--- src/rtl/riscv_ctrl_pkg.sv ---
// Shared definitions for the multicycle control unit.
// Holds the state encoding, ALU operation codes, opcode constants and decoded-control bundle.
package riscv_ctrl_pkg;

  typedef enum logic [2:0] {
    S_FETCH  = 3'd0,
    S_DECODE = 3'd1,
    S_EXEC   = 3'd2,
    S_MEM    = 3'd3,
    S_WB     = 3'd4,
    S_HALT   = 3'd5
  } state_t;

  typedef enum logic [1:0] {
    ALU_ADD    = 2'b00,
    ALU_BRANCH = 2'b01,
    ALU_FUNCT  = 2'b10,
    ALU_PASS   = 2'b11
  } alu_op_t;

  localparam logic [6:0] OP_R      = 7'b0110011;
  localparam logic [6:0] OP_IMM    = 7'b0010011;
  localparam logic [6:0] OP_LOAD   = 7'b0000011;
  localparam logic [6:0] OP_STORE  = 7'b0100011;
  localparam logic [6:0] OP_BRANCH = 7'b1100011;
  localparam logic [6:0] OP_JAL    = 7'b1101111;
  localparam logic [6:0] OP_JALR   = 7'b1100111;
  localparam logic [6:0] OP_LUI    = 7'b0110111;

  // Everything EXEC, MEM and WB need to know about the instruction class.
  typedef struct packed {
    alu_op_t alu_op;
    logic    alu_src_b;
    logic    is_load;
    logic    is_store;
    logic    is_branch;
    logic    is_jump;
  } ctrl_t;

endpackage

--- src/rtl/ctrl_decode.sv ---
// Combinational opcode decoder: legality plus the per-class control bundle.
// Jump-type opcodes (JAL, JALR, LUI) are only legal when SUPPORT_JUMP is nonzero.
module ctrl_decode
  import riscv_ctrl_pkg::*;
#(
  parameter int SUPPORT_JUMP = 1
) (
  input  logic [6:0] opcode,
  output logic       legal,
  output ctrl_t      ctrl
);

  always_comb begin
    legal = 1'b0;
    ctrl  = '0;
    case (opcode)
      OP_R: begin
        legal       = 1'b1;
        ctrl.alu_op = ALU_FUNCT;
      end
      OP_IMM: begin
        legal          = 1'b1;
        ctrl.alu_op    = ALU_ADD;
        ctrl.alu_src_b = 1'b1;
      end
      OP_LOAD: begin
        legal          = 1'b1;
        ctrl.alu_op    = ALU_ADD;
        ctrl.alu_src_b = 1'b1;
        ctrl.is_load   = 1'b1;
      end
      OP_STORE: begin
        legal          = 1'b1;
        ctrl.alu_op    = ALU_ADD;
        ctrl.alu_src_b = 1'b1;
        ctrl.is_store  = 1'b1;
      end
      OP_BRANCH: begin
        legal          = 1'b1;
        ctrl.alu_op    = ALU_BRANCH;
        ctrl.is_branch = 1'b1;
      end
      OP_JAL, OP_JALR: begin
        if (SUPPORT_JUMP != 0) begin
          legal          = 1'b1;
          ctrl.alu_op    = ALU_ADD;
          ctrl.alu_src_b = 1'b1;
          ctrl.is_jump   = 1'b1;
        end
      end
      OP_LUI: begin
        if (SUPPORT_JUMP != 0) begin
          legal          = 1'b1;
          ctrl.alu_op    = ALU_PASS;
          ctrl.alu_src_b = 1'b1;
        end
      end
      default: begin
        legal = 1'b0;
      end
    endcase
  end

endmodule

--- src/rtl/multicycle_control_unit.sv ---
// Multicycle FETCH/DECODE/EXEC/MEM/WB sequencer with bounded memory waits.
// Errors (illegal opcode, memory timeout) park the unit in HALT until reset.
module multicycle_control_unit
  import riscv_ctrl_pkg::*;
#(
  parameter int MEM_TIMEOUT  = 15,
  parameter int SUPPORT_JUMP = 1
) (
  input  logic       clk,
  input  logic       reset_n,
  input  logic [6:0] opcode,
  input  logic       mem_ready,
  output logic       mem_req,
  output logic       mem_we,
  output logic       ir_write,
  output logic       pc_write,
  output logic       reg_write,
  output logic       mem_to_reg,
  output logic       alu_src_b,
  output logic [1:0] alu_op,
  output logic       branch,
  output logic       jump,
  output logic       illegal,
  output logic       timeout
);

  localparam int             CW       = $clog2(MEM_TIMEOUT + 1);
  localparam logic [CW-1:0]  CNT_MAX  = CW'(MEM_TIMEOUT);
  localparam logic [CW-1:0]  CNT_LAST = CW'(MEM_TIMEOUT - 1);

  state_t        state, state_n;
  logic          run;
  logic [CW-1:0] cnt;
  ctrl_t         ctrl_q;
  ctrl_t         dec_ctrl;
  logic          dec_legal;
  logic          illegal_q, timeout_q;
  logic          set_illegal, set_timeout;
  logic          wait_expired;

  ctrl_decode #(
    .SUPPORT_JUMP(SUPPORT_JUMP)
  ) u_decode (
    .opcode(opcode),
    .legal (dec_legal),
    .ctrl  (dec_ctrl)
  );

  assign wait_expired = !mem_ready && (cnt == CNT_LAST);
  assign illegal      = illegal_q;
  assign timeout      = timeout_q;

  // 'run' holds every output low until the first clock edge after reset releases.
  always_ff @(posedge clk or negedge reset_n) begin
    if (!reset_n) begin
      state     <= S_FETCH;
      run       <= 1'b0;
      ctrl_q    <= '0;
      illegal_q <= 1'b0;
      timeout_q <= 1'b0;
    end else begin
      state     <= state_n;
      run       <= 1'b1;
      illegal_q <= illegal_q | set_illegal;
      timeout_q <= timeout_q | set_timeout;
      if (state == S_DECODE) ctrl_q <= dec_ctrl;
    end
  end

  // Wait counter restarts on every entry into a memory state and saturates at MEM_TIMEOUT.
  always_ff @(posedge clk or negedge reset_n) begin
    if (!reset_n) begin
      cnt <= '0;
    end else if ((state_n != state) && ((state_n == S_FETCH) || (state_n == S_MEM))) begin
      cnt <= '0;
    end else if (mem_req && !mem_ready && (cnt != CNT_MAX)) begin
      cnt <= cnt + CW'(1);
    end
  end

  always_comb begin
    state_n     = state;
    set_illegal = 1'b0;
    set_timeout = 1'b0;
    mem_req     = 1'b0;
    mem_we      = 1'b0;
    ir_write    = 1'b0;
    pc_write    = 1'b0;
    reg_write   = 1'b0;
    mem_to_reg  = 1'b0;
    alu_src_b   = 1'b0;
    alu_op      = ALU_ADD;
    branch      = 1'b0;
    jump        = 1'b0;
    if (run) begin
      case (state)
        S_FETCH: begin
          mem_req = 1'b1;
          if (mem_ready) begin
            ir_write = 1'b1;
            pc_write = 1'b1;
            state_n  = S_DECODE;
          end else if (wait_expired) begin
            set_timeout = 1'b1;
            state_n     = S_HALT;
          end
        end
        S_DECODE: begin
          if (dec_legal) begin
            state_n = S_EXEC;
          end else begin
            set_illegal = 1'b1;
            state_n     = S_HALT;
          end
        end
        S_EXEC: begin
          alu_op    = ctrl_q.alu_op;
          alu_src_b = ctrl_q.alu_src_b;
          if (ctrl_q.is_jump) begin
            jump     = 1'b1;
            pc_write = 1'b1;
          end
          if (ctrl_q.is_load || ctrl_q.is_store) begin
            state_n = S_MEM;
          end else if (ctrl_q.is_branch) begin
            branch  = 1'b1;
            state_n = S_FETCH;
          end else begin
            state_n = S_WB;
          end
        end
        S_MEM: begin
          mem_req = 1'b1;
          mem_we  = ctrl_q.is_store;
          if (mem_ready) begin
            state_n = ctrl_q.is_store ? S_FETCH : S_WB;
          end else if (wait_expired) begin
            set_timeout = 1'b1;
            state_n     = S_HALT;
          end
        end
        S_WB: begin
          reg_write  = 1'b1;
          mem_to_reg = ctrl_q.is_load;
          state_n    = S_FETCH;
        end
        S_HALT: begin
          state_n = S_HALT;
        end
        default: begin
          state_n = S_HALT;
        end
      endcase
    end
  end

endmodule
--- config.mk ---
export PLATFORM = ihp-sg13g2
export DESIGN_NAME = multicycle_control_unit
export DESIGN_NICKNAME = d
export VERILOG_FILES = /design/src/rtl/riscv_ctrl_pkg.sv /design/src/rtl/ctrl_decode.sv /design/src/rtl/multicycle_control_unit.sv
export SDC_FILE = /design/constraint.sdc
export NUM_CORES = 1
export LEC_CHECK = 0
export BUFFER_PORTS_ARGS = -buffer_cell sg13g2_buf_2
export CORE_UTILIZATION = 33
export CTS_CLUSTER_SIZE = 8
export DETAILED_ROUTE_END_ITERATION = 8
export PLACE_DENSITY_LB_ADDON = 0.08
export SYNTH_ARGS = -nofsm -noshare
export SYNTH_HDL_FRONTEND = slang
export SYNTH_SLANG_ARGS = --single-unit
--- constraint.sdc ---
create_clock -name clk -period 1.1 [get_ports clk]
set_input_delay 0 -clock clk [delete_from_list [all_inputs] [get_ports clk]]
set_output_delay 0 -clock clk [all_outputs]
set_load 0.02 [all_outputs]
==> impl_metrics.csv <==
group,metric,value,unit
timing,maxSlewHeadroom,90.8,%
floorplan,ios,23,
synth,syn_inst,138,
worst_hold_path,hold_class,"input pin to flip-flop",
worst_setup_path,ff2ff_path_depth,7,
worst_setup_path,rr_endpoint,"cnt[3]",
worst_setup_path,path_cells,"buf_2 -> and2_1 -> nand4_1 -> o21ai_1 -> a221oi_1 -> buf_2 -> a22oi_1",
drt,wl_per_cell,21.4,microns
status,status,"complete, but fails checks",
timing,finClkSkew,0.00473,ns
floorplan,tap_cells,0,
worst_hold_path,min_path_cells,4,
timing,rsz0062_at_grt,"yes",
synth,postSynthAreaPerCell,14.8,sq um
pwr,ir_drop,6.14,mV
floorplan,rows,20,
floorplan,die_w,114,microns
drt,drtPass1Iterations,4,
clocking,clk_pin_slew,0.04,ns
clocking,clkSinkCount,17,
grt,grt_first_pass_wirelength,7.52,mm
drt,drt-initial-drc-count,114,
synth,synth_top_area_share,40.8,%
worst_setup_path,slowest_delay,0.22,ns
synth,syn_nets,148,
worst_setup_path,cp-start-kind,"flip-flop",
status,violations,"setup timing",
drt,viasPerCell,5.74,
cells_and_area,syn_to_final_growth,38.1,%
drt,drcViolationCount,0,
worst_setup_path,path_class,"flip-flop to flip-flop",
grt,grt_overflow_total,0,
floorplan,initial_core_util,34.5,%
worst_hold_path,hold_end,"ctrl_q[2]",
synth,synth.distinct_cells,29,
worst_setup_path,cp.arrival,1.17,ns
worst_setup_path,cp_max_fo,6,
timing,fmax,899,MHz
timing,hold_viol,0,
flow_run,max_cap_violations,0,
cells_and_area,n_antenna_cell,0,
synth,netlist_area,2040,sq um
floorplan,die_height,114,microns
floorplan,coreArea,5910,sq um
pwr,swShare,29.8,%
cells_and_area,drive_above_1_share,25.5,%
timing,period_needed,1.11,ns
place,io_buffer_count,22,
clocking,cts_tree,"built",
timing,worst_slack,-0.0126,ns
worst_hold_path,hp-start,"opcode[2]",
clocking,numCtsBuffers,5,
timing,finalSetupViolations,3,
worst_setup_path,r2r-start,"state[0]",
grt,globalRouteTotalUtil,5.41,%
pwr,power_density,748,nW/um^2
synth,synth_area_leaders,"dfrbpq_1 41%, o21ai_1 5.3%, buf_8 4.6%",
grt,grt_max_degree,9,
pwr,share_seq_of_total_power,48.5,%
timing,max_slew.worst_pin.slew,0.231,ns
place,dp_cells,202,
pwr,power,2.11,mW
worst_setup_path,endpoint_kind,"flip-flop",
worst_setup_path,required,1.16,ns
timing,drv_fanout,0,
pwr,internal-power,1.48,mW
drt,wirelength,4.71,mm
floorplan,die_area,12900,sq um
synth,synth-seq-area-share,40.8,%
place,place_congestion,0.505,
grt,grt_pass1_vias,1274,
synth,yosysWarnings,1,
clocking,clockBufferDepth,2,
clocking,cts-root-buf,"buf_4",
place,dp_hpwl,3.79,mm
pwr,switchingPower,628,uW
timing,drv_slew,0,
worst_setup_path,crit_path_top_delay_cell,"dfrbpq_2",
synth,synth_seq_cells,17,
grt,antenna_found_initial,0,
cells_and_area,final_nets,229,
worst_setup_path,r2r_slack,-0.01,ns
worst_setup_path,cp_common_cell,"buf_2",
pwr,p_leak,207,nW
cells_and_area,final_cells,220,
clocking,cts-htree-levels,2,
clocking,clkLatencyLatePin,0.19,ns
pwr,power_frac_clock,15.4,%
synth,yosys.area.top_type,"dfrbpq_1",
drt,vias,1262,
pwr,combPwrFrac,36.0,%
drt,ant_nets,0,
timing,period_share,101,%
-- power by group through the flow --
stage	Clock [mW]	Sequential (mW)	Combinational [mW]
global placement	0	1.02	0.641
finish	0.325	1.02	0.759
detailed placement	0	1.03	0.647
floorplan	0	0.997	0.462
CTS	0.336	1.03	0.670
global route	0.365	1.03	0.854
-- layout by cell type (no fill, tap or decap), types with 5 or more instances in the layout --
| cell type | n |
|---|---|
| buf_1 | 46 |
| buf_2 | 25 |
| dfrbpq_1 | 14 |
| o21ai_1 | 12 |
| inv_1 | 10 |
| nand2_1 | 9 |
| nor3_1 | 8 |
| a21oi_1 | 7 |
| nand3_1 | 7 |
| buf_4 | 7 |
| and2_1 | 6 |
| nand4_1 | 6 |
| a21o_1 | 6 |
| and3_1 | 5 |
| nor2_1 | 5 |
| nand2b_1 | 5 |
| buf_8 | 5 |
-- kinds of logic (layout without fill, tap and decap cells) --
family	after synthesis	count (layout)	synth area share [%]
and+or+nand+nor	71	71	33.1
muxes	1	1	0.890
other	1	1	0.356
xor gates and xnor gates	3	3	2.14
AOI/OAI and AO/OA	30	30	14.9
buffers and inverters	15	97	7.74
DFF	17	17	40.8
-- cells in the mapped netlist --
master / instances
a21oi_1: 8
tiehi: 1
nand2_1: 11
xor2_1: 2
a22oi_1: 3
nor2_1: 7
nor3_1: 10
mux2_1: 1
nor2_2: 1
nand4_1: 6
and2_1: 6
a21o_1: 6
buf_2: 1
nor2b_2: 1
or2_1: 2
xnor2_1: 1
nor4_2: 1
nand3_1: 7
nor2b_1: 4
and3_1: 6
nor4_1: 2
nand3b_1: 1
o21ai_1: 12
nand2b_1: 5
buf_8: 4
and4_1: 1
a221oi_1: 1
inv_1: 10
dfrbpq_1: 17
-- layout make-up --
class                   instances  area [sq um]
clock inverters                 3          16.3
multi-input cells             105          1100
clock buffers                   5          72.6
repair buffers                 79           724
tie cells                       1          7.26
inverters                      10          59.9
fillers                       374          3100
flip-flops and latches         17           838
-- stage by stage --
step	setup TNS, ns	utilization (%)	area, sq um	worst slack (ns)	hold WS, ns
after floorplan	0	-	2050	0.000931	0.0970
after global placement	-0.170	42.2	2490	-0.0589	0.180
after detailed placement	-0.143	42.2	2490	-0.0500	0.179
after CTS	0	44.7	2650	0.0000741	0.0948
after global routing	-0.594	47.6	2820	-0.131	0.112
final	-0.0232	47.6	2820	-0.0126	0.102
-- worst max path at each step --
stage                  start     end  slack, ns  cells past startpoint
finish              state[0]  cnt[3]      -0.01                      7
global route        state[2]  cnt[3]      -0.13                      7
CTS                 state[0]  cnt[2]    0.00007                      7
detailed placement  state[0]  cnt[3]      -0.05                      7
global placement    state[2]  cnt[3]      -0.06                      7
floorplan           state[1]  cnt[3]     0.0009                      7
-- state kept, by name, summed over array words and instances, names as in the netlist --
| name | cells |
|---|---|
| run | 1 |
| illegal | 1 |
| state | 3 |
| timeout | 1 |
| cnt | 4 |
| ctrl_q | 7 |
-- critical path, delay by kind of cell, from the launching register on --
family                 cells  cell delay, ns
AND/OR/NAND/NOR            2            0.29
AO/OA/AOI/OAI              3            0.25
flip-flops                 1            0.22
buffers and inverters      2            0.22
-- timing repair --
| item | in CTS | in global routing |
|---|---|---|
| gates resized for setup | 12 | 15 |
| endpoints found under the setup margin | 11 | 10 |
| pin swaps | 6 | 12 |
| hold endpoints to repair | 1 | 0 |
| hold buffers | 1 | 0 |
| setup buffers | 1 | 8 |
-- per-layer routing --
| layer | vias up | GRT usage, % | wire length (microns) | share of wire [%] |
|---|---|---|---|---|
| Metal5 | - | 0 | 0 | 0 |
| Metal4 | 0 | 0.338 | 272 | 5.8 |
| Metal3 | 48 | 7.37 | 1830 | 39 |
| Metal2 | 552 | 14.9 | 2620 | 55 |
| Metal1 | 662 | - | - | - |
(Power assumes the default switching activity.)
